### config.mk
export PLATFORM = ihp-sg13g2
export DESIGN_NAME = add64_sequencer_flat
export DESIGN_NICKNAME = d
export VERILOG_FILES = /design/src/rtl/add64_sequencer_if.sv /design/src/rtl/add64_sequencer.sv /design/src/flat_wrapper.sv
export SDC_FILE = /design/constraint.sdc
export NUM_CORES = 1
export LEC_CHECK = 0
export ABC_AREA = 1
export BUFFER_PORTS_ARGS = -buffer_cell sg13g2_buf_2
export CORE_MARGIN = 20
export CORE_UTILIZATION = 57
export DETAILED_ROUTE_END_ITERATION = 12
export PLACE_DENSITY = 0.83
export RECOVER_POWER = 100
export SLEW_MARGIN = 20
export SYNTH_ARGS = -nofsm -noshare
export SYNTH_HDL_FRONTEND = slang
export SYNTH_HIERARCHICAL = 1
export SYNTH_SLANG_ARGS = --single-unit
### constraint.sdc
create_clock -name clk -period 3.4 [get_ports clk]
set_clock_uncertainty 0.15 [all_clocks]
set_input_delay 0.17 -clock clk [delete_from_list [all_inputs] [get_ports clk]]
set_output_delay 0.17 -clock clk [all_outputs]
set_load 0.1 [all_outputs]
### src/rtl/add64_sequencer_if.sv
// -----------------------------------------------------------------------------
// add64_sequencer_if
// Handshake and data bundle for add64_sequencer.
//   in_valid / in_ready   : operand-set handshake (a, b, sub, c_in)
//   out_valid / out_ready : result handshake (sum, c_out, ovf)
//   busy                  : sequencer is not idle
// modport master : the side that offers operands and consumes results
// modport slave  : the sequencer itself
// -----------------------------------------------------------------------------
interface add64_sequencer_if #(
    parameter int NUM_WORDS = 4
);
    localparam int W = 16 * NUM_WORDS;

    logic         in_valid;
    logic         in_ready;
    logic [W-1:0] a;
    logic [W-1:0] b;
    logic         sub;
    logic         c_in;
    logic         out_valid;
    logic         out_ready;
    logic [W-1:0] sum;
    logic         c_out;
    logic         ovf;
    logic         busy;

    modport master (
        output in_valid, a, b, sub, c_in, out_ready,
        input  in_ready, out_valid, sum, c_out, ovf, busy
    );

    modport slave (
        input  in_valid, a, b, sub, c_in, out_ready,
        output in_ready, out_valid, sum, c_out, ovf, busy
    );
endinterface

### src/rtl/add64_sequencer.sv
// -----------------------------------------------------------------------------
// add64_sequencer
// W-bit (W = 16*NUM_WORDS) add/subtract built from a single 16-bit
// carry-lookahead slice that is reused once per 16-bit word, least
// significant word first.
// Ports:
//   clk  : clock, all state changes on the rising edge
//   rst  : synchronous active-low reset
//   bus  : add64_sequencer_if.slave (operand/result handshakes, busy)
// A result appears NUM_WORDS cycles after the accepting edge and is held
// until the consumer raises out_ready.
// -----------------------------------------------------------------------------
module add64_sequencer #(
    parameter int NUM_WORDS = 4
) (
    input  logic               clk,
    input  logic               rst,
    add64_sequencer_if.slave   bus
);
    localparam int W     = 16 * NUM_WORDS;
    localparam int IDX_W = (NUM_WORDS > 1) ? $clog2(NUM_WORDS) : 1;
    localparam logic [IDX_W-1:0] LAST_IDX = IDX_W'(NUM_WORDS - 1);

    typedef enum logic [1:0] {
        IDLE,
        CALC,
        DONE
    } state_t;

    state_t           state;
    logic [IDX_W-1:0] idx;
    logic             carry;
    logic [W-1:0]     a_reg;
    logic [W-1:0]     b_reg;     // b, or ~b for subtraction
    logic [W-1:0]     sum_reg;
    logic             c_out_reg;
    logic             ovf_reg;
    logic             in_ready_reg;
    logic             out_valid_reg;
    logic             busy_reg;

    logic [15:0]      slice_a;
    logic [15:0]      slice_b;
    logic [15:0]      slice_sum;
    logic             slice_co;

    assign slice_a = a_reg[16*idx +: 16];
    assign slice_b = b_reg[16*idx +: 16];

    CLA_16bit_LCU u_slice (
        .x  (slice_a),
        .y  (slice_b),
        .ci (carry),
        .s  (slice_sum),
        .co (slice_co)
    );

    assign bus.in_ready  = in_ready_reg;
    assign bus.out_valid = out_valid_reg;
    assign bus.busy      = busy_reg;
    assign bus.sum       = sum_reg;
    assign bus.c_out     = c_out_reg;
    assign bus.ovf       = ovf_reg;

    // The sub flag itself is not kept: its whole effect is captured by the
    // inverted operand and the forced carry-in, so a - b = a + ~b + 1.
    always_ff @(posedge clk) begin
        if (!rst) begin
            state         <= IDLE;
            idx           <= '0;
            carry         <= 1'b0;
            a_reg         <= '0;
            b_reg         <= '0;
            sum_reg       <= '0;
            c_out_reg     <= 1'b0;
            ovf_reg       <= 1'b0;
            in_ready_reg  <= 1'b1;
            out_valid_reg <= 1'b0;
            busy_reg      <= 1'b0;
        end else begin
            case (state)
                IDLE: begin
                    if (bus.in_valid) begin
                        a_reg        <= bus.a;
                        b_reg        <= bus.sub ? ~bus.b : bus.b;
                        carry        <= bus.sub ? 1'b1 : bus.c_in;
                        idx          <= '0;
                        in_ready_reg <= 1'b0;
                        busy_reg     <= 1'b1;
                        state        <= CALC;
                    end
                end
                CALC: begin
                    sum_reg[16*idx +: 16] <= slice_sum;
                    carry                 <= slice_co;
                    idx                   <= idx + 1'b1;
                    if (idx == LAST_IDX) begin
                        c_out_reg     <= slice_co;
                        // Same-sign operands whose result sign differs.
                        ovf_reg       <= (a_reg[W-1] == b_reg[W-1]) &&
                                         (slice_sum[15] != a_reg[W-1]);
                        out_valid_reg <= 1'b1;
                        idx           <= '0;
                        state         <= DONE;
                    end
                end
                DONE: begin
                    if (bus.out_ready) begin
                        out_valid_reg <= 1'b0;
                        busy_reg      <= 1'b0;
                        in_ready_reg  <= 1'b1;
                        state         <= IDLE;
                    end
                end
                default: begin
                    state         <= IDLE;
                    in_ready_reg  <= 1'b1;
                    out_valid_reg <= 1'b0;
                    busy_reg      <= 1'b0;
                end
            endcase
        end
    end
endmodule

// -----------------------------------------------------------------------------
// CLA_16bit_LCU
// 16-bit adder: four 4-bit groups, each reporting group generate/propagate
// to a lookahead carry unit that produces every group carry-in and the
// carry-out directly from ci.
// Ports: x, y operands; ci carry-in; s sum; co carry-out of bit 15.
// -----------------------------------------------------------------------------
module CLA_16bit_LCU (
    input  logic [15:0] x,
    input  logic [15:0] y,
    input  logic        ci,
    output logic [15:0] s,
    output logic        co
);
    logic [15:0] g;
    logic [15:0] p;
    logic [3:0]  gg;
    logic [3:0]  gp;
    logic [3:0]  gc;
    logic        bc;

    assign g = x & y;
    assign p = x ^ y;

    always_comb begin
        gg = '0;
        gp = '0;
        gc = '0;
        s  = '0;
        bc = 1'b0;
        co = 1'b0;
        for (int k = 0; k < 4; k++) begin
            gp[k] = &p[4*k +: 4];
            gg[k] = g[4*k+3]
                  | (p[4*k+3] & g[4*k+2])
                  | (p[4*k+3] & p[4*k+2] & g[4*k+1])
                  | (p[4*k+3] & p[4*k+2] & p[4*k+1] & g[4*k]);
        end
        // Lookahead carry unit
        gc[0] = ci;
        gc[1] = gg[0] | (gp[0] & ci);
        gc[2] = gg[1] | (gp[1] & gg[0]) | (gp[1] & gp[0] & ci);
        gc[3] = gg[2] | (gp[2] & gg[1]) | (gp[2] & gp[1] & gg[0])
              | (gp[2] & gp[1] & gp[0] & ci);
        co    = gg[3] | (gp[3] & gg[2]) | (gp[3] & gp[2] & gg[1])
              | (gp[3] & gp[2] & gp[1] & gg[0])
              | (gp[3] & gp[2] & gp[1] & gp[0] & ci);
        // Bit carries inside each group start from the group carry-in
        for (int k = 0; k < 4; k++) begin
            bc = gc[k];
            for (int i = 0; i < 4; i++) begin
                s[4*k+i] = p[4*k+i] ^ bc;
                bc       = g[4*k+i] | (p[4*k+i] & bc);
            end
        end
    end
endmodule

### src/flat_wrapper.sv
// flat-port wrapper written by rule: the top's interface ports become plain ports
module add64_sequencer_flat 
#(
    parameter int NUM_WORDS = 4
)
  (clk, rst, bus_in_valid, bus_a, bus_b, bus_sub, bus_c_in, bus_out_ready, bus_in_ready, bus_out_valid, bus_sum, bus_c_out, bus_ovf, bus_busy);
  add64_sequencer_if #(.NUM_WORDS(NUM_WORDS)) bus_i ();
  input  logic clk;
  input  logic rst;
  input wire logic [$bits(bus_i.in_valid)-1:0] bus_in_valid;
  input wire logic [$bits(bus_i.a)-1:0] bus_a;
  input wire logic [$bits(bus_i.b)-1:0] bus_b;
  input wire logic [$bits(bus_i.sub)-1:0] bus_sub;
  input wire logic [$bits(bus_i.c_in)-1:0] bus_c_in;
  input wire logic [$bits(bus_i.out_ready)-1:0] bus_out_ready;
  output wire logic [$bits(bus_i.in_ready)-1:0] bus_in_ready;
  output wire logic [$bits(bus_i.out_valid)-1:0] bus_out_valid;
  output wire logic [$bits(bus_i.sum)-1:0] bus_sum;
  output wire logic [$bits(bus_i.c_out)-1:0] bus_c_out;
  output wire logic [$bits(bus_i.ovf)-1:0] bus_ovf;
  output wire logic [$bits(bus_i.busy)-1:0] bus_busy;
  assign bus_i.in_valid = bus_in_valid;
  assign bus_i.a = bus_a;
  assign bus_i.b = bus_b;
  assign bus_i.sub = bus_sub;
  assign bus_i.c_in = bus_c_in;
  assign bus_i.out_ready = bus_out_ready;
  assign bus_in_ready = bus_i.in_ready;
  assign bus_out_valid = bus_i.out_valid;
  assign bus_sum = bus_i.sum;
  assign bus_c_out = bus_i.c_out;
  assign bus_ovf = bus_i.ovf;
  assign bus_busy = bus_i.busy;
  add64_sequencer #(.NUM_WORDS(NUM_WORDS)) u_core (.clk(clk), .rst(rst), .bus(bus_i));
endmodule
### ihp-sg13g2_excerpts/config.mk
# Some lines of ihp-sg13g2/config.mk
# The design's config.mk overrides what is set with ?=.
export DONT_USE_CELLS += \
sg13g2_lgcp_1 \
sg13g2_sighold \
sg13g2_slgcp_1 \
sg13g2_dfrbp_2
export CORE_MARGIN ?= 17.5
export PLACE_DENSITY ?= 0.65
export MIN_ROUTING_LAYER    ?= Metal2
export MAX_ROUTING_LAYER    ?= Metal5
### ihp-sg13g2_excerpts/tech.lef
# Some lines of ihp-sg13g2/lef/sg13g2_tech.lef
LAYER Metal2
  TYPE ROUTING ;
  DIRECTION VERTICAL ;
  PITCH 0.48 ;
  WIDTH 0.20 ;
END Metal2
LAYER Metal3
  TYPE ROUTING ;
  DIRECTION HORIZONTAL ;
  PITCH 0.42 ;
  WIDTH 0.20 ;
END Metal3
LAYER Metal4
  TYPE ROUTING ;
  DIRECTION VERTICAL ;
  PITCH 0.48 ;
  WIDTH 0.20 ;
END Metal4
LAYER Metal5
  TYPE ROUTING ;
  DIRECTION HORIZONTAL ;
  PITCH 0.42 ;
  WIDTH 0.20 ;
END Metal5
# Some lines of ihp-sg13g2/lef/sg13g2_stdcell.lef
SITE CoreSite
  CLASS CORE ;
  SIZE 0.48 BY 3.78 ;
END CoreSite
### ihp-sg13g2_excerpts/setRC.tcl
# Some lines of ihp-sg13g2/setRC.tcl
# Resistance in kohm and capacitance in pF, per um of wire. Final timing uses extracted values instead.
set_layer_rc -layer Metal2 -resistance 2.53519E-03 -capacitance 1.69121E-04
set_layer_rc -layer Metal3 -resistance 1.54329E-03 -capacitance 1.82832E-04
set_layer_rc -layer Metal4 -resistance 6.31424E-04 -capacitance 1.66454E-04
set_layer_rc -layer Metal5 -resistance 6.84051E-04 -capacitance 8.57431E-05
set_wire_rc -signal -resistance 2.07259E-03 -capacitance 1.73072E-04
set_wire_rc -clock -resistance 2.48603E-03 -capacitance 1.44812E-04
### ihp-sg13g2_excerpts/cells.lib
/* Parts of the Liberty data used for synthesis and timing (excerpt, values as in the source).
   Cells: for some kinds of gate, the type with the most instances after synthesis of the first run.
   Some cells of the worst setup path after layout of the first run are included. Some of that
   path's arcs have their delay table, in full. Other cells, attributes and tables are omitted. */
/* ihp-sg13g2/lib/sg13g2_stdcell_typ_1p20V_25C.lib */
library (sg13g2_stdcell_typ_1p20V_25C) {
  delay_model : table_lookup;
  capacitive_load_unit (1,pf);
  leakage_power_unit : "1pW";
  time_unit : "1ns";
  voltage_unit : "1V";
  nom_temperature : 25;
  nom_voltage : 1.2;
  operating_conditions (sg13g2_stdcell_typ_1p20V_25C) {
    process : 1;
    temperature : 25;
    voltage : 1.2;
  }
  lu_table_template (TIMING_DELAY_7x7ds1) {
    variable_1 : input_net_transition;
    variable_2 : total_output_net_capacitance;
  }
  cell (sg13g2_a21oi_1) {
    area : 9.072;
    cell_leakage_power : 114.477;
    pin (Y) {
      direction : "output";
      function : "!((A1*A2)+B1)";
      max_capacitance : 0.3;
    }
    pin (A1) {
      direction : "input";
      capacitance : 0.00301392;
    }
    pin (A2) {
      direction : "input";
      capacitance : 0.00304949;
    }
    pin (B1) {
      direction : "input";
      capacitance : 0.00287829;
    }
  }
  cell (sg13g2_buf_1) {
    area : 7.2576;
    pin (X) {
      direction : "output";
      function : "A";
      max_capacitance : 0.3;
      timing () {
        related_pin : "A";
        timing_sense : positive_unate;
        timing_type : combinational;
        cell_rise (TIMING_DELAY_7x7ds1) {
          index_1 ("0.0186, 0.0966, 0.174, 0.3294, 0.6408, 1.263, 2.5074");
          index_2 ("0.001, 0.0234, 0.039, 0.0648, 0.108, 0.18, 0.3");
          values ( \
            "0.0497009, 0.115315, 0.158891, 0.230819, 0.350969, 0.551218, 0.884669", \
            "0.0829743, 0.149228, 0.192875, 0.26469, 0.385024, 0.585176, 0.91895", \
            "0.103788, 0.170779, 0.214343, 0.286279, 0.406452, 0.606907, 0.940268", \
            "0.132908, 0.202704, 0.246186, 0.317797, 0.437829, 0.63809, 0.971759", \
            "0.172056, 0.249008, 0.292117, 0.363637, 0.483223, 0.683356, 1.01661", \
            "0.224761, 0.315172, 0.358203, 0.429152, 0.5489, 0.747993, 1.08054", \
            "0.295565, 0.406667, 0.45348, 0.525325, 0.64542, 0.845755, 1.1786" \
          );
        }
      }
    }
    pin (A) {
      direction : "input";
      capacitance : 0.00226339;
    }
  }
  cell (sg13g2_dfrbpq_1) {
    area : 48.9888;
    cell_leakage_power : 510.516;
    pin (Q) {
      direction : "output";
      function : "IQ";
      max_capacitance : 0.3;
    }
    pin (CLK) {
      direction : "input";
      capacitance : 0.00276968;
    }
    pin (D) {
      direction : "input";
      capacitance : 0.00141962;
    }
    pin (RESET_B) {
      direction : "input";
      capacitance : 0.00508666;
    }
    ff (IQ,IQN) {
      clear : "RESET_B'";
      clocked_on : "CLK";
      next_state : "D";
    }
  }
  cell (sg13g2_nand3_1) {
    area : 9.072;
    pin (Y) {
      direction : "output";
      function : "!(A*B*C)";
      max_capacitance : 0.3;
      timing () {
        related_pin : "A";
        timing_sense : negative_unate;
        timing_type : combinational;
        cell_fall (TIMING_DELAY_7x7ds1) {
          index_1 ("0.0186, 0.0966, 0.174, 0.3294, 0.6408, 1.263, 2.5074");
          index_2 ("0.001, 0.0234, 0.039, 0.0648, 0.108, 0.18, 0.3");
          values ( \
            "0.0439296, 0.180243, 0.273306, 0.426913, 0.684112, 1.11264, 1.82685", \
            "0.0694206, 0.217081, 0.310674, 0.464647, 0.722055, 1.15111, 1.86538", \
            "0.0856332, 0.252329, 0.347774, 0.502035, 0.759518, 1.18809, 1.90242", \
            "0.108146, 0.311207, 0.416124, 0.575859, 0.834069, 1.2623, 1.97746", \
            "0.140848, 0.401689, 0.527262, 0.708536, 0.98259, 1.41476, 2.12781", \
            "0.187646, 0.531913, 0.692326, 0.915855, 1.23504, 1.70455, 2.43509", \
            "0.254861, 0.712685, 0.926169, 1.21319, 1.61689, 2.17871, 2.99382" \
          );
        }
      }
    }
    pin (A) {
      direction : "input";
      capacitance : 0.00287977;
    }
    pin (B) {
      direction : "input";
      capacitance : 0.00300949;
    }
    pin (C) {
      direction : "input";
      capacitance : 0.00297917;
    }
  }
  cell (sg13g2_o21ai_1) {
    area : 9.072;
    cell_leakage_power : 126.64;
    pin (Y) {
      direction : "output";
      function : "!((A1+A2)*B1)";
      max_capacitance : 0.3;
      timing () {
        related_pin : "A2";
        timing_sense : negative_unate;
        timing_type : combinational;
        cell_rise (TIMING_DELAY_7x7ds1) {
          index_1 ("0.0186, 0.0966, 0.174, 0.3294, 0.6408, 1.263, 2.5074");
          index_2 ("0.001, 0.0234, 0.039, 0.0648, 0.108, 0.18, 0.3");
          values ( \
            "0.0584838, 0.216364, 0.323736, 0.501108, 0.797254, 1.29094, 2.11355", \
            "0.0878974, 0.251992, 0.359716, 0.537206, 0.834034, 1.32767, 2.1505", \
            "0.108542, 0.286795, 0.394957, 0.572486, 0.869307, 1.3633, 2.186", \
            "0.138326, 0.351492, 0.466028, 0.646014, 0.942668, 1.43697, 2.25916", \
            "0.182284, 0.454787, 0.590403, 0.787454, 1.09313, 1.58775, 2.4096", \
            "0.246029, 0.602823, 0.773941, 1.01491, 1.36082, 1.8818, 2.7062", \
            "0.341258, 0.812032, 1.03885, 1.34698, 1.78162, 2.39048, 3.28783" \
          );
        }
      }
    }
    pin (A1) {
      direction : "input";
      capacitance : 0.00337155;
    }
    pin (A2) {
      direction : "input";
      capacitance : 0.0033406;
    }
    pin (B1) {
      direction : "input";
      capacitance : 0.00320963;
    }
  }
}
Word-level counts from Yosys, hierarchy flattened
Cells that the tools add are included.

Add/subtract/negate cells: 2. Multiply operators: 0. Divide/modulo/power cells: 0. Order comparisons: 0. Equality and inequality tests: 8. Shifts and indexed selects: 4. Mux-type cells: 20. Bitwise operators: 103. Reduce and logical (&&, ||, !) cells: 13.

Operator list (count): $shiftx A64 B7 Y16 (2); $bwmux W64 (1); $mux W64 (1); $not A64 Y64 (1); $shift A16 B34 Y64 const A (1); $shiftx A16 B34 Y64 (1); $and A1 B1 Y1 (48); $neg A6 Y34 (1); $or A1 B1 Y1 (34); $and A16 B16 Y16 (1); $reduce_and A4 Y1 (4); $xor A1 B1 Y1 (16); $xor A16 B16 Y16 (1); $mux W2 (5); $pmux W1 S3 (3); $reduce_and A3 Y1 (3); $mux W1 (7); $pmux W2 S3 (1); $reduce_and A2 Y1 (3); $eq A2 B2 Y1 const B (2); $ne A2 B2 Y1 const B (2); $pmux W2 S2 (1); $add A2 B1 Y2 const B (1); $eq A2 B1 Y1 const B (1); 8 further kinds (9).

Register bits after elaboration: 202. Latch bits: 0. Bits in writable memories: 0. Memory bits (read-only): 0. Input port bits: 134. Output and inout port bits: 69. Word-level logic and storage cells: 161. Memories kept: 0.

Logic depth before layout (Yosys ltp)
Gate-level depths: netlist of the first run.

Depth after elaboration: 19. Depth in mapped cells: 37. Depth with buffers taken out: 35.

Hierarchy
The synthesis of the first run kept the hierarchy.

By module, submodules not included: add64_sequencer (times used 1, cells an instance 1122, area each 18034.9 µm², sequential area each 9895.7 µm²); CLA_16bit_LCU (times used 1, cells an instance 88, area each 916.3 µm², sequential area each 0.0 µm²).

Worst setup path before layout of the first run
No wires, ideal clock.

Path type: flip-flop to flip-flop. Start: register u_core.idx[0]. End: register u_core.ovf_reg (netlist: u_core/bus.ovf). Library setup time: 0.126 ns. Data arrival time: 2.413 ns. Required time: 3.124 ns. Setup slack: 0.712 ns. Stages on the path, launching flop included: 37. Clock period less this slack: 2.688 ns. Cells stage by stage: dfrbpq_1 -> nor2_1 -> buf_2 -> buf_1 -> nand2_1 -> nand4_1 -> nor2_2 -> o21ai_1 -> nand2_1 -> nand2_2 -> nand2_2 -> nand2_2 -> nand2_2 -> nand2_2 -> nand2_2 -> nand2_2 -> nand2_2 -> nand2_2 -> nand2_2 -> nand3_1 -> nand3_1 -> nand2_2 -> nand2_2 -> nand2_2 -> nand2_2 -> nand3_1 -> nand3_1 -> nand2_2 -> nand2_2 -> nand2_2 -> nand2_2 -> nand2_2 -> nand2_1 -> nand2_1 -> nor2_1 -> a22oi_1 -> a21oi_1.

RTL lines: start: declaration (RTL line add64_sequencer.sv:31) `logic [IDX_W-1:0] idx;`; start signal: assignment (RTL line add64_sequencer.sv:96) `idx <= idx + 1'b1;`; $shiftx A64 B7 Y16 (*) (RTL line add64_sequencer.sv:47) `assign slice_a = a_reg[16*idx +: 16];`; net u_core.slice_a[0] (RTL line add64_sequencer.sv:42) `logic [15:0] slice_a;`; $and A16 B16 Y16 (RTL line add64_sequencer.sv:147) `assign g = x & y;`; $and A1 B1 Y1 (RTL line add64_sequencer.sv:162) `| (p[4*k+3] & p[4*k+2] & p[4*k+1] & g[4*k]);`; $or A1 B1 Y1 (RTL line add64_sequencer.sv:162); $and A1 B1 Y1 (RTL line add64_sequencer.sv:168) `gc[3] = gg[2] | (gp[2] & gg[1]) | (gp[2] & gp[1] & gg[0])`; $or A1 B1 Y1 (RTL line add64_sequencer.sv:168); $or A1 B1 Y1 (*) (RTL line add64_sequencer.sv:169) `| (gp[2] & gp[1] & gp[0] & ci);`; (+2 left out); $and A1 B1 Y1 (*) (RTL line add64_sequencer.sv:178) `bc = g[4*k+i] | (p[4*k+i] & bc);`; $or A1 B1 Y1 (*) (RTL line add64_sequencer.sv:178); $and A1 B1 Y1 (*) (RTL line add64_sequencer.sv:178); $or A1 B1 Y1 (*) (RTL line add64_sequencer.sv:178); $xor A1 B1 Y1 (*) (RTL line add64_sequencer.sv:177) `s[4*k+i] = p[4*k+i] ^ bc;`; net u_core.slice_sum[15] (RTL line add64_sequencer.sv:44) `logic [15:0] slice_sum;`; $ne A1 B1 Y1 (*) (RTL line add64_sequencer.sv:101) `(slice_sum[15] != a_reg[W-1]);`; $logic_and A1 B1 Y1 (*) (RTL line add64_sequencer.sv:100) `ovf_reg <= (a_reg[W-1] == b_reg[W-1]) &&`; end signal: assignment (RTL line add64_sequencer.sv:100); end: declaration (RTL line add64_sequencer.sv:37) `logic ovf_reg;`.

Mark *: on every way through the listed nets, which the timed path passes. The rest lies on a longest branch. A chain may end at the register's enable or synchronous reset.

Final worst setup path of the first run
Start: register u_core.idx[0]. End: register u_core.ovf_reg (netlist: u_core/bus.ovf).

RTL lines: $shiftx A64 B7 Y16 (*) (RTL line add64_sequencer.sv:48) `assign slice_b = b_reg[16*idx +: 16];`; net u_core.slice_b[0] (RTL line add64_sequencer.sv:43) `logic [15:0] slice_b;`; $and A16 B16 Y16 (RTL line add64_sequencer.sv:147); $and A1 B1 Y1 (RTL line add64_sequencer.sv:162); $or A1 B1 Y1 (RTL line add64_sequencer.sv:162); $and A1 B1 Y1 (RTL line add64_sequencer.sv:168); $or A1 B1 Y1 (RTL line add64_sequencer.sv:168); $or A1 B1 Y1 (*) (RTL line add64_sequencer.sv:169); (+2 left out); $and A1 B1 Y1 (*) (RTL line add64_sequencer.sv:178); $or A1 B1 Y1 (*) (RTL line add64_sequencer.sv:178); $and A1 B1 Y1 (*) (RTL line add64_sequencer.sv:178); $or A1 B1 Y1 (*) (RTL line add64_sequencer.sv:178); $xor A1 B1 Y1 (*) (RTL line add64_sequencer.sv:177); net u_core.slice_sum[15] (RTL line add64_sequencer.sv:44); $ne A1 B1 Y1 (*) (RTL line add64_sequencer.sv:101); $logic_and A1 B1 Y1 (*) (RTL line add64_sequencer.sv:100).

Marks and branches as above.

Cells and area after synthesis of the first run, for the excerpt's cell types
Cells by type: a21oi_1 (count 203, area 1841.6 µm²); dfrbpq_1 (count 202, area 9895.7 µm²); o21ai_1 (count 198, area 1796.3 µm²); buf_1 (count 14, area 101.6 µm²); nand3_1 (count 8, area 72.6 µm²); types not in the excerpt (20) (count 585, area 5243.4 µm²); total (count 1210, area 18951.1 µm²).

Slew, load and delay along the final worst setup path of the first run
With extracted wires. A load is pins plus wire; the timer also models wire resistance, so a delay can differ from the table's value at that load.

Path type: flip-flop to flip-flop. Launch clock arrival: 0.2946 ns.

Arcs: dfrbpq_1 (timing arc CLK to Q, transitions rise to rise, input wire delay 0.0000 ns, input slew 0.0266 ns, fanout 5, output load 0.0256 pF, cell delay 0.2314 ns); inv_1 (timing arc A to Y, transitions rise to fall, input wire delay 0.0001 ns, input slew 0.1098 ns, fanout 2, output load 0.0069 pF, cell delay 0.0631 ns); nor2_1 (timing arc B to Y, transitions fall to rise, input wire delay 0.0000 ns, input slew 0.0428 ns, fanout 7, output load 0.0334 pF, cell delay 0.2364 ns); buf_1 (timing arc A to X, transitions rise to rise, input wire delay 0.0004 ns, input slew 0.2847 ns, fanout 8, output load 0.0354 pF, cell delay 0.2268 ns); nand2_1 (timing arc A to Y, transitions rise to fall, input wire delay 0.0002 ns, input slew 0.1507 ns, fanout 1, output load 0.0040 pF, cell delay 0.0790 ns); nand4_1 (timing arc C to Y, transitions fall to rise, input wire delay 0.0000 ns, input slew 0.0568 ns, fanout 2, output load 0.0087 pF, cell delay 0.0729 ns); nor2_1 (timing arc B to Y, transitions rise to fall, input wire delay 0.0001 ns, input slew 0.0676 ns, fanout 2, output load 0.0083 pF, cell delay 0.0573 ns); o21ai_1 (timing arc A2 to Y, transitions fall to rise, input wire delay 0.0001 ns, input slew 0.0429 ns, fanout 2, output load 0.0096 pF, cell delay 0.1290 ns); nand2_1 (timing arc A to Y, transitions rise to fall, input wire delay 0.0001 ns, input slew 0.1274 ns, fanout 1, output load 0.0074 pF, cell delay 0.0926 ns); nand2_2 (timing arc A to Y, transitions fall to rise, input wire delay 0.0001 ns, input slew 0.0693 ns, fanout 2, output load 0.0135 pF, cell delay 0.0548 ns); nand2_2 (timing arc A to Y, transitions rise to fall, input wire delay 0.0001 ns, input slew 0.0469 ns, fanout 1, output load 0.0069 pF, cell delay 0.0492 ns); nand2_2 (timing arc A to Y, transitions fall to rise, input wire delay 0.0001 ns, input slew 0.0464 ns, fanout 2, output load 0.0132 pF, cell delay 0.0469 ns); (+12 left out); nand2_2 (timing arc A to Y, transitions rise to fall, input wire delay 0.0001 ns, input slew 0.0457 ns, fanout 2, output load 0.0081 pF, cell delay 0.0517 ns); nand3_1 (timing arc A to Y, transitions fall to rise, input wire delay 0.0001 ns, input slew 0.0496 ns, fanout 2, output load 0.0082 pF, cell delay 0.0581 ns); nand3_1 (timing arc A to Y, transitions rise to fall, input wire delay 0.0000 ns, input slew 0.0586 ns, fanout 2, output load 0.0087 pF, cell delay 0.1061 ns); nand2_2 (timing arc A to Y, transitions fall to rise, input wire delay 0.0000 ns, input slew 0.0970 ns, fanout 2, output load 0.0130 pF, cell delay 0.0627 ns); nand2_2 (timing arc A to Y, transitions rise to fall, input wire delay 0.0002 ns, input slew 0.0489 ns, fanout 1, output load 0.0067 pF, cell delay 0.0495 ns); nand2_2 (timing arc A to Y, transitions fall to rise, input wire delay 0.0001 ns, input slew 0.0462 ns, fanout 2, output load 0.0125 pF, cell delay 0.0457 ns); nand2_2 (timing arc A to Y, transitions rise to fall, input wire delay 0.0001 ns, input slew 0.0447 ns, fanout 2, output load 0.0095 pF, cell delay 0.0548 ns); nand3_1 (timing arc A to Y, transitions fall to rise, input wire delay 0.0000 ns, input slew 0.0529 ns, fanout 1, output load 0.0041 pF, cell delay 0.0460 ns); nand2_1 (timing arc B to Y, transitions rise to fall, input wire delay 0.0000 ns, input slew 0.0462 ns, fanout 5, output load 0.0208 pF, cell delay 0.1300 ns); nor2_1 (timing arc A to Y, transitions fall to rise, input wire delay 0.0002 ns, input slew 0.1280 ns, fanout 1, output load 0.0037 pF, cell delay 0.0885 ns); a22oi_1 (timing arc B2 to Y, transitions rise to fall, input wire delay 0.0000 ns, input slew 0.0598 ns, fanout 1, output load 0.0040 pF, cell delay 0.0616 ns); a21oi_1 (timing arc A1 to Y, transitions fall to rise, input wire delay 0.0000 ns, input slew 0.0571 ns, fanout 1, output load 0.0027 pF, cell delay 0.0696 ns).

Data arrival time: 3.1402 ns. Required time: 3.4278 ns. Setup slack: 0.2875 ns.

==> results by stage, run 1 <==
Placement:
- Routability-driven placement finished with a final weighted congestion of 0.566.
- In this run the tool buffered the top-level ports with between 200 and 250 buffer cells.
- The cell count after placement is 1641.
- The cell area reported after detailed placement is about 0.022 mm^2.
- The half-perimeter wire length after detailed placement is ~35 mm.
- OpenSTA, run right after detailed placement, puts the worst setup slack at between 300 and 400 ps.

STA:
- The number of max-fanout violations in the final report is 0.
- The number of setup violations in the final report is 0.
- The smallest clock period supported by the final layout is computed as 3110 ps.
- The final-report hold violation count is 0.
- The part of the cycle the worst path needs is 91.5%.
- Setup repair after global routing left no endpoint under its margin.
- The worst relative slew slack is between 80% and 90%.
- The tightest hold path in the finished design has a slack of about 13 ps.
- In the final timing run, aggregate negative setup slack is 0 ps.
- The max-slew violation total from the final report is 0.
- For the pin with the worst max-slew slack, the measured transition is about 460 ps.
- Setup slack on the critical path of the routed design comes to 288 ps.
- The maximum frequency from static timing analysis is roughly 320 MHz.

Setup path:
- On the worst path, the slowest cell contributes a delay of between 200 and 250 ps.
- The kind of end point of the critical path is a flop.
- In this design, the largest share of critical-path delay is due to simple AND/OR/NAND/NOR gates.
- The critical setup path kind is flop to flop.
- The library cell contributing the largest single delay on the critical path is sg13g2_nor2_1.
- For the worst setup path, the data arrival time is ~3100 ps.
- The worst setup path is launched from a flop.
- The dominant cell type by count on the critical path is sg13g2_nand2_2.
- Of all nets on the critical path, the largest fanout is 8.
- The number of buffers and inverters on the critical path is 2.
- STA puts the critical path data required time at 3430 ps.

Drt:
- The first TritonRoute pass finished after 5 iterations.
- The detailed-route DRC error count is 0.
- The average routed wire per standard cell is around 27 um.
- The overall via count from detail_route is 10300.
- In the routed layout, each cell is associated on average with a via count of around 5.8.
- The DRC violation total after the first TritonRoute iteration is 740.
- The final layout contains routed wiring with a total length of between 40 and 50 mm.
- The count of nets left with antenna violations once routing finished came out at 0.

Run status:
- The run finished with clean final reports.

Cells and area:
- The post-route netlist has between 10% and 20% of its cells at a drive strength greater than 1.
- The library cells used most frequently in the layout, excluding fill and tap cells, are sg13g2_a21oi_1 (204), sg13g2_dfrbpq_1 (202), sg13g2_tiehi (202).
- The number of antenna diodes in the final layout is 0.
- The cell area after layout is 0.0251 mm^2.
- The final design utilization is around 78%.
- The final instance count without filler cells is roughly 1800.
- The library cell used most frequently in the layout, excluding fill and tap cells, is sg13g2_a21oi_1.
- The area growth from synthesis to layout is 32.6%.
- The final-stage net count is about 1900.

Min path:
- The tightest min-delay check is of the primary input to flop type.

Synthesis:
- Ranked by total cell area, the synthesized netlist is headed by sg13g2_dfrbpq_1 (52%), sg13g2_a21oi_1 (9.7%), sg13g2_o21ai_1 (9.5%), sg13g2_xor2_1 (6.6%), sg13g2_nand2_1 (5.9%).
- The synthesis warning total is 5.
- The post-synthesis cell type count is 25.
- After synthesis, flip-flops and latches occupy 52.2% of the total area.
- Averaged over all synthesized cells, the footprint is 15.7 um^2.
- In the synthesized netlist, the number of instances is 1210.
- The synthesized design devotes to its leading area cell type about 52% of total area.
- The cell type with the largest total area after synthesis is sg13g2_dfrbpq_1.
- After synthesis the netlist holds a flip-flop and latch count of between 200 and 250.
- The combined area of all synthesized cells is around 0.019 mm^2.

Clock network:
- The clock-pin slew of the registers on the worst-case setup and hold paths is roughly 30 ps.
- Counting the buffers created by CTS gives 31.
- CTS placed an instance of sg13g2_buf_8 at the clock tree root.
- The number of levels in the clock H-tree is 2.
- The number of clock sinks is ~200.
- The clock passes through at most 3 buffers.
- TritonCTS built the clock tree.
- At the later pin of the worst-skew pair, clock insertion delay measures around 300 ps.

GRT:
- The first global-routing pass estimated about 72 mm of wire.
- The sum of overflow across all layers after global routing is 0.
- The number of global-route vias before repair was approximately 9900.
- The initial antenna violation count is 1.
- Entering global routing, the biggest net connects 9 pins.
- The total routing resource utilization after global routing is roughly an eighth.

Pwr:
- Summing internal, switching and leakage power gives 6.36 mW.
- The reported leakage power is between 600 and 700 nW.
- The maximum resistive drop on vdd is 6010 uV.
- Dividing total power by cell area gives a power density of roughly 250 mW/mm^2.

Floorplan:
- The overall die width is between 200 and 250 um.
- The die area is just under 0.05 mm^2.
- The region available for standard cell placement spans between 0.03 and 0.04 mm^2.
- For this configuration, the core starts out at a cell density of 58.6%.
- Tap insertion was completed with 0 tapcells.
- For this design the top-level I/O count stands at slightly above 200.
- The die height is roughly 220 um.
- The placement row count is between 40 and 50.

Job:
- Max-cap violations in this run came to 0.
-- path summary, 6_finish.rpt --
check,start,end,slack (ps),depth (start not counted)
max,u_core/idx[0],u_core/bus.ovf,290,35
min,bus_b[20],u_core/b_reg[20],10,4
max reg2reg,u_core/idx[0],u_core/bus.ovf,290,35
min reg2reg,u_core/b_reg[29],u_core/b_reg[29],140,2
-- repair_timing --
action                                 in CTS  in global routing
hold buffers                              111                  0
resized for setup                           0                  0
endpoints found under the hold margin     112                  0
setup buffers                               0                  0
-- cells in the mapped netlist (all sizes together) --
master / n
a22oi: 7
tiehi: 1
buf: 87
nand3: 8
a21oi: 204
nor2: 10
xor2: 86
inv: 190
o21ai: 198
xnor2: 3
nor2b: 5
nand2: 178
nand4: 29
or2: 2
dfrbpq: 202
-- tightest hold or removal path, stage by stage --
cell            delay (ps)
sg13g2_buf_2            50
sg13g2_xor2_1           80
sg13g2_o21ai_1          90
sg13g2_a21oi_1          30
-- metal layers --
| metal | share of wire, % | wire (um) | GRT usage (%) | vias to the layer above |
|---|---|---|---|---|
| Metal5 | 0.021 | 10 | 0 | - |
| Metal3 | 40 | 19500 | 18.0 | 489 |
| Metal1 | - | - | - | 5024 |
| Metal4 | 7.6 | 3680 | 1.36 | 6 |
| Metal2 | 52 | 25300 | 33.7 | 4757 |
-- final cells by class --
type	count	area, um^2
Clock buffer	34	1430
Multi-Input combinational cell	730	6920
Sequential cell	202	9900
Inverter	190	1070
Tie cell	202	1470
Timing Repair Buffer	428	4350
Fill cell	1384	7190
-- report_power, final --
group	switching [mW]	internal, mW	total (mW)
Sequential	0.0755	3.42	3.49
Clock	0.716	1.34	2.06
Combinational	0.528	0.279	0.808
-- logic make-up after synthesis --
group	synth area share [%]
DFF	52.2
AOI/OAI and AO/OA	19.7
and+or+nand+nor	10.1
other	0.0383
buffers and inverters	11.1
xor gates and xnor gates	6.82
(Power assumes the default switching activity.)
==> run 2: changes to the inputs <==
--- a/config.mk
+++ b/config.mk
@@ -11,7 +11,7 @@
 export CORE_UTILIZATION = 57
 export DETAILED_ROUTE_END_ITERATION = 12
 export PLACE_DENSITY = 0.83
-export RECOVER_POWER = 100
+export RECOVER_POWER = 50
 export SLEW_MARGIN = 20
 export SYNTH_ARGS = -nofsm -noshare
 export SYNTH_HDL_FRONTEND = slang
==> results by stage, run 2 (synthesis gave the netlist of run 1 again) <==
Pwr:
- The cell-internal power is 5.04 mW.
- In this run the static leakage power is 629 nW.
- In this run the power spent charging and discharging nets is around 1.3 mW.
- The overall power of the completed layout is around 6.4 mW.
- Of the total power, the share spent switching nets is approximately a fifth.
- The register share of total power is between 50% and 60%.
- The total power divided by cell area is 253 mW/mm^2.
- The worst-case IR drop observed on VDD is ~6000 uV.
- The combinational cell fraction of total power is roughly an eighth.
- The clock group share of total power is roughly a third.

Clock network:
- The number of levels in the clock H-tree is 2.
- The clock tree from TritonCTS is done.
- The number of clock sinks is approximately 200.
- Clock-pin slew was measured on the worst setup and hold paths at about 30 ps.
- No sink is reached through more buffers than the 3 on the longest clock path.
- Buffers inserted during clock tree synthesis total 31.
- The number of buffers inserted to repair setup after CTS is 0.
- The later pin in the worst-skew pair is clocked with a latency of approximately 300 ps.
- The tree is rooted in a sg13g2_buf_8.
- The hold buffer count at CTS is ~110.
- Post-CTS repair changed the size of 0 cells.

STA:
- The max-slew violation total from the final report is 0.
- Setup repair after global routing left no endpoint under its margin.
- The final-report hold violation count came to 0.
- The worst relative slew slack is 81.8%.
- Of the available clock period, the critical path in the final layout requires between 90% and 100%.
- The number of max-fanout violations in the final report is 0.
- For the pin with the worst max-slew slack, the measured transition is around 460 ps.
- Derived from the worst setup path, the maximum achievable clock frequency is between 300 and 400 MHz.
- Setup violations remaining at the end of the flow were counted as 0.
- For the final routed database, the setup TNS stands at 0 ps.
- The time the final worst path needs with I/O delays and setup is 3090 ps.

Setup path:
- Data on the critical path is required at its endpoint by around 3400 ps.
- The critical setup path kind is flop to flop.
- On the worst path, the slowest cell contributes a delay of 240 ps.
- STA classifies the critical path endpoint as a flop.
- The critical path arrival is between 3000 and 4000 ps.
- Together, buffers and inverters on the worst path number 2.
- The dominant cell type by count on the critical path is sg13g2_nand2_2.
- The cell family contributing the most delay on the critical path is simple AND/OR/NAND/NOR gates.
- STA classifies the critical path startpoint as a flop.
- The library cell contributing the largest single delay on the critical path is sg13g2_dfrbpq_1.
- Along the worst path, the maximum fanout reaches 8.

GRT:
- The Metal3 layer usage reported by global route is a little under a fifth.
- The first global-routing pass estimated 71.7 mm of wire.
- The total routing resource utilization after global routing is roughly an eighth.
- The largest net degree at the start of global routing is 9.
- The number of global-route vias before repair is 9912.
- For this run, global-route usage on Metal4 was measured as under 10%.
- The most used routing layer in global routing is Metal2.
- The initial antenna violation count is 1.
- Global routing used around a third of the available Metal2 tracks.
- Summed over all layers, the global routing overflow is 0.

Cells and area:
- The final-stage net count is 1919.
- Leaving out fill and tap cells, the most frequent cells in the layout are sg13g2_a21oi_1 (203), sg13g2_dfrbpq_1 (202), sg13g2_tiehi (202).
- Leaving out fill and tap cells, the most frequent cell in the layout is sg13g2_a21oi_1.
- The synthesis-to-finish area growth is 32.7%.
- After routing the design area is 0.0251 mm^2.
- The fill cell instance count of the final layout is around 1400.
- Of the cells placed in the final design, the portion with a size suffix greater than 1 is around 11%.
- The count of inserted antenna diode cells is 0.

Placement:
- At the end of routability-driven placement, the weighted congestion stood at around 0.57.
- The half-perimeter wire length after detailed placement is 35.1 mm.
- The cell area reported after detailed placement is ~0.022 mm^2.
- The port buffer count is roughly 200.

Drt:
- The routed layout has 10300 vias.
- The detailed-router iteration count before antenna repair is 4.
- The average routed wire per standard cell is between 20 and 30 um.
- After detailed routing, the number of remaining DRC violations is 0.
- For this block, the initial DRC count from the detailed router was 668.
- The count of nets left with antenna violations once routing finished came out at 0.
- The total wire length is 48.5 mm.
- Dividing the detail-routed via count by the number of cells gives roughly 5.8.

Run status:
- The run finished with clean final reports.

Min path:
- The worst hold path belongs to the class primary input to flop.

Floorplan:
- In this run the standard cell core region covers ~0.032 mm^2.
- During tapcell insertion the tool placed 0 well taps.
- From bottom edge to top edge, the die measures approximately 220 um.
- Row generation in the floorplan step produced 47 rows.
- The overall die width is 222 um.
- The die area is just under 0.05 mm^2.
- For this configuration, the core starts out at a cell density of about three fifths.
- The number of primary I/O pins is roughly 200.

Job:
- Across the run, the number of max-cap violations was 0.
-- run 2: cell count changes in the layout (fill, tap and decap cells not counted) --
cell / previous run / this run
sg13g2_nand2_1: 155 / 154
sg13g2_inv_1: 185 / 184
sg13g2_a21oi_2: 0 / 1
sg13g2_nor2_1: 9 / 8
sg13g2_nand2_2: 23 / 24
sg13g2_a21oi_1: 204 / 203
sg13g2_inv_2: 1 / 2
sg13g2_nor2_2: 1 / 2
-- run 2: stage by stage --
step / util, % / cells / hold WS [ps] / setup WS [ps]
CTS: 78.2 / 1786 / 0.435 / 373
detailed placement: 68.2 / 1641 / 130 / 375
floorplan: - / 1411 / 116 / 712
global placement: 68.2 / 1641 / 124 / 528
global route: 77.8 / 1786 / 6.41 / 42.2
finish: 77.8 / 1786 / 11.0 / 313
-- run 2: worst paths after layout --
path	start	endpoint	slack (ps)	depth (start not counted)
setup / recovery	u_core/idx[0]	u_core/bus.ovf	310	35
hold reg to reg	u_core/b_reg[29]	u_core/b_reg[29]	140	2
hold / removal	bus_b[20]	u_core/b_reg[20]	10	4
setup reg to reg	u_core/idx[0]	u_core/bus.ovf	310	35
-- run 2: area by class of cell --
class	instances	area, um^2	share of cell area [%]
tie	202	1470	5.83
multi-input combinational	730	6930	27.6
timing repair buffer	428	4350	17.3
clock buffer	34	1430	5.70
sequential	202	9900	39.4
inverter	190	1070	4.24
-- run 2: power groups by stage --
stage	logic, mW	registers (mW)	clock network (mW)
after floorplan	0.412	3.59	0
after global placement	0.685	3.51	0
after detailed placement	0.703	3.52	0
after CTS	0.789	3.49	2.04
after global routing	0.878	3.50	2.13
final	0.808	3.49	2.05
-- run 2: worst min-delay path, delay by kind of cell --
family | cells | cell delay (ps)
AO/OA/AOI/OAI | 2 | 120
XOR/XNOR | 1 | 80
buffers and inverters | 1 | 50
-- run 2: routing by layer --
| layer | wire (um) | up-vias |
|---|---|---|
| Metal1 | - | 5026 |
| Metal2 | 25500 | 4747 |
| Metal3 | 19500 | 494 |
| Metal4 | 3550 | 8 |
| Metal5 | 29 | - |
==> run 3: changes to the inputs <==
--- a/config.mk
+++ b/config.mk
@@ -10,6 +10,7 @@
 export CORE_MARGIN = 20
 export CORE_UTILIZATION = 57
 export DETAILED_ROUTE_END_ITERATION = 12
+export HOLD_SLACK_MARGIN = 0.1
 export PLACE_DENSITY = 0.83
 export RECOVER_POWER = 50
 export SLEW_MARGIN = 20
==> results by stage, run 3 (synthesis gave the netlist of run 1 again) <==
Floorplan:
- The region available for standard cell placement spans around 0.032 mm^2.
- The die area is between 0.04 and 0.05 mm^2.
- The die is around 220 um tall.
- The number of primary I/O pins is between 200 and 250.
- The flow inserted 0 tap cells.
- The starting utilization of the core area is between 50 and 60%.
- After floorplanning, the core was divided into 47 placement rows.
- The overall die width is 222 um.

Clock network:
- The CTS buffer count is 31.
- TritonCTS built the clock tree.
- The number of clock sinks is 202.
- The tree is rooted in a sg13g2_buf_8.
- The number of levels in the clock H-tree is 2.
- The clock reaches the later pin of the worst-skew pair after approximately 300 ps.
- After clock tree synthesis, the clock-pin slew on the worst setup and hold paths is approximately 30 ps.
- The clock passes through at most 3 buffers.

Drt:
- After detailed routing, the average wire length per cell comes to 27.6 um.
- The total wire length is 50.3 mm.
- The post-route antenna net violation count is 0.
- Before antenna repair, the detailed router went through 5 iterations.
- The overall via count from detail_route is approximately 11000.
- In the routed design, unresolved DRC markers number 0.
- The number of vias per cell is between 5 and 6.
- After the first detailed-routing iteration, the DRC count stood at just over 700.

STA:
- The number of setup violations in the final report is 0.
- The final-report hold violation count is 0.
- Setup repair after global routing left no endpoint under its margin.
- The worst path in the final design needs a cycle of around 3200 ps, including I/O delays and setup.
- In the finished design, the share of the clock period the worst path needs comes to approximately 94%.
- Derived from the worst setup path, the maximum achievable clock frequency is 314 MHz.
- The max-slew violation total from the final report is 0.
- The number of max-fanout violations in the final report was 0.
- After routing, the total negative slack on setup checks comes to 0 ps.
- At the pin with the least slew margin, the transition time is between 400 and 500 ps.
- Measured against its own limit, the worst slew margin works out to roughly 82%.

Run status:
- The run finished with clean final reports.

Cells and area:
- The library cells used most frequently in the layout, excluding fill and tap cells, are sg13g2_a21oi_1 (203), sg13g2_tiehi (202), sg13g2_dfrbpq_1 (200).
- The synthesis-to-finish area growth is 35.3%.
- The number of antenna diodes in the final layout is 0.
- The fill cell instance count of the final layout is approximately 1300.
- The final-stage net count is 1953.
- The area used by multi-input combinational logic is a little under 0.007 mm^2.
- The sequential cells in the finished layout cover a total of 0.00990 mm^2.
- Leaving out fill and tap cells, the most frequent cell in the layout is sg13g2_a21oi_1.
- The fraction of final layout cells with drive strength greater than 1 is 11.4%.
- The final instance count without filler cells is 1820.

Job:
- The tool flagged a number of max-cap violations equal to 0.

Placement:
- The last weighted congestion value of the routability-driven placer is around 0.57.
- The wire-length estimate of the detail-placed layout is 35.1 mm.
- The cell count after placement is approximately 1600.
- The port buffer count is roughly 200.

GRT:
- The number of global-route vias before repair is 10100.
- Global routing finished with a remaining overflow of 0.
- The first-pass GRT wire length is ~74 mm.
- The initial antenna violation count came to 1.
- Global routing used a little over an eighth of the available tracks.
- The largest net degree at the start of global routing is 9.

Setup path:
- The critical setup path kind is flop to flop.
- The top fanout value on the critical path is 8.
- The dominant cell type by count on the critical path is sg13g2_nand2_2.
- The kind of end point of the critical path is a flop.
- The worst setup path is launched from a flop.
- The required time at the worst-slack endpoint is approximately 3400 ps.
- On the worst path, the slowest cell contributes a delay of 390 ps.
- Data on the critical path arrives at its endpoint at 3220 ps.
- The critical path contains buffers and inverters numbering 4 combined.
- The largest individual stage delay along the critical path comes from the cell sg13g2_dlygate4sd3_1.
- The cell type group with the largest total delay on the critical path is simple AND/OR/NAND/NOR gates.

Pwr:
- In this run the power density over the cells is roughly 250 mW/mm^2.
- The reported leakage power is between 600 and 700 nW.
- The maximum resistive drop on vdd is between 5000 and 6000 uV.

Min path:
- The tightest min-delay check is of the flop to flop type.
-- run 3: cell count changes in the layout (fill, tap and decap cells not counted), moves of 2 or more --
| cell | before | now |
|---|---|---|
| sg13g2_buf_1 | 186 | 188 |
| sg13g2_nor2_2 | 2 | 4 |
| sg13g2_dfrbpq_2 | 0 | 2 |
| sg13g2_buf_2 | 131 | 137 |
| sg13g2_nor2_1 | 8 | 6 |
| sg13g2_dfrbpq_1 | 202 | 200 |
| sg13g2_dlygate4sd3_1 | 111 | 137 |
-- run 3: worst paths after layout --
kind | cells past startpoint | to | from | slack (ps)
hold / removal | 2 | u_core/b_reg[28] | u_core/b_reg[28] | 140
hold reg to reg | 2 | u_core/b_reg[28] | u_core/b_reg[28] | 140
setup reg to reg | 36 | u_core/carry | u_core/idx[0] | 210
setup / recovery | 36 | u_core/carry | u_core/idx[0] | 210
-- run 3: metal layers --
metal,routed length [um],global-route usage [%],share of wire [%]
Metal2,26200,34.7,52
Metal3,19800,18.2,39
Metal4,4250,1.78,8.5
Metal5,48,0,0.096
-- run 3: worst register-to-register path, delay by kind of cell, from the launching register on --
kind                      cells  stage delay, ps
and+or+nand+nor              29            1740
DFF                           1             220
buffers and inverters         4             720
xor gates and xnor gates      1             110
AOI/OAI and AO/OA             2             150
-- run 3: timing repair --
item                                   CTS  global route
setup buffers                            0             8
setup endpoints to repair                0             2
endpoints found under the hold margin  135             0
gates resized for setup                  0             8
hold buffers                           137             0
-- run 3: where the power goes --
group          internal, mW  switching (mW)
logic                 0.302           0.540
clock network          1.34           0.712
registers              3.42          0.0753
-- run 3: final cells by class --
| cell class | instances | share of cell area, % |
|---|---|---|
| Tie cell | 202 | 5.72 |
| Clock buffer | 34 | 5.59 |
| Multi-Input combinational cell | 730 | 27.1 |
| Inverter | 190 | 4.16 |
| Timing Repair Buffer | 462 | 18.9 |
| Sequential cell | 202 | 38.6 |
-- run 3: metrics by stage --
stage	cell area [um^2]	power [mW]	hold WS [ps]	setup WS, ps	utilization, %
2_1_floorplan	20400	4.00	116	712	-
3_3_place_gp	22000	4.20	124	528	68.2
3_5_place_dp	22000	4.22	130	375	68.2
4_1_cts	25700	6.34	138	137	79.5
5_1_grt	25600	6.54	152	11.8	79.4
6_report	25600	6.39	137	212	79.4
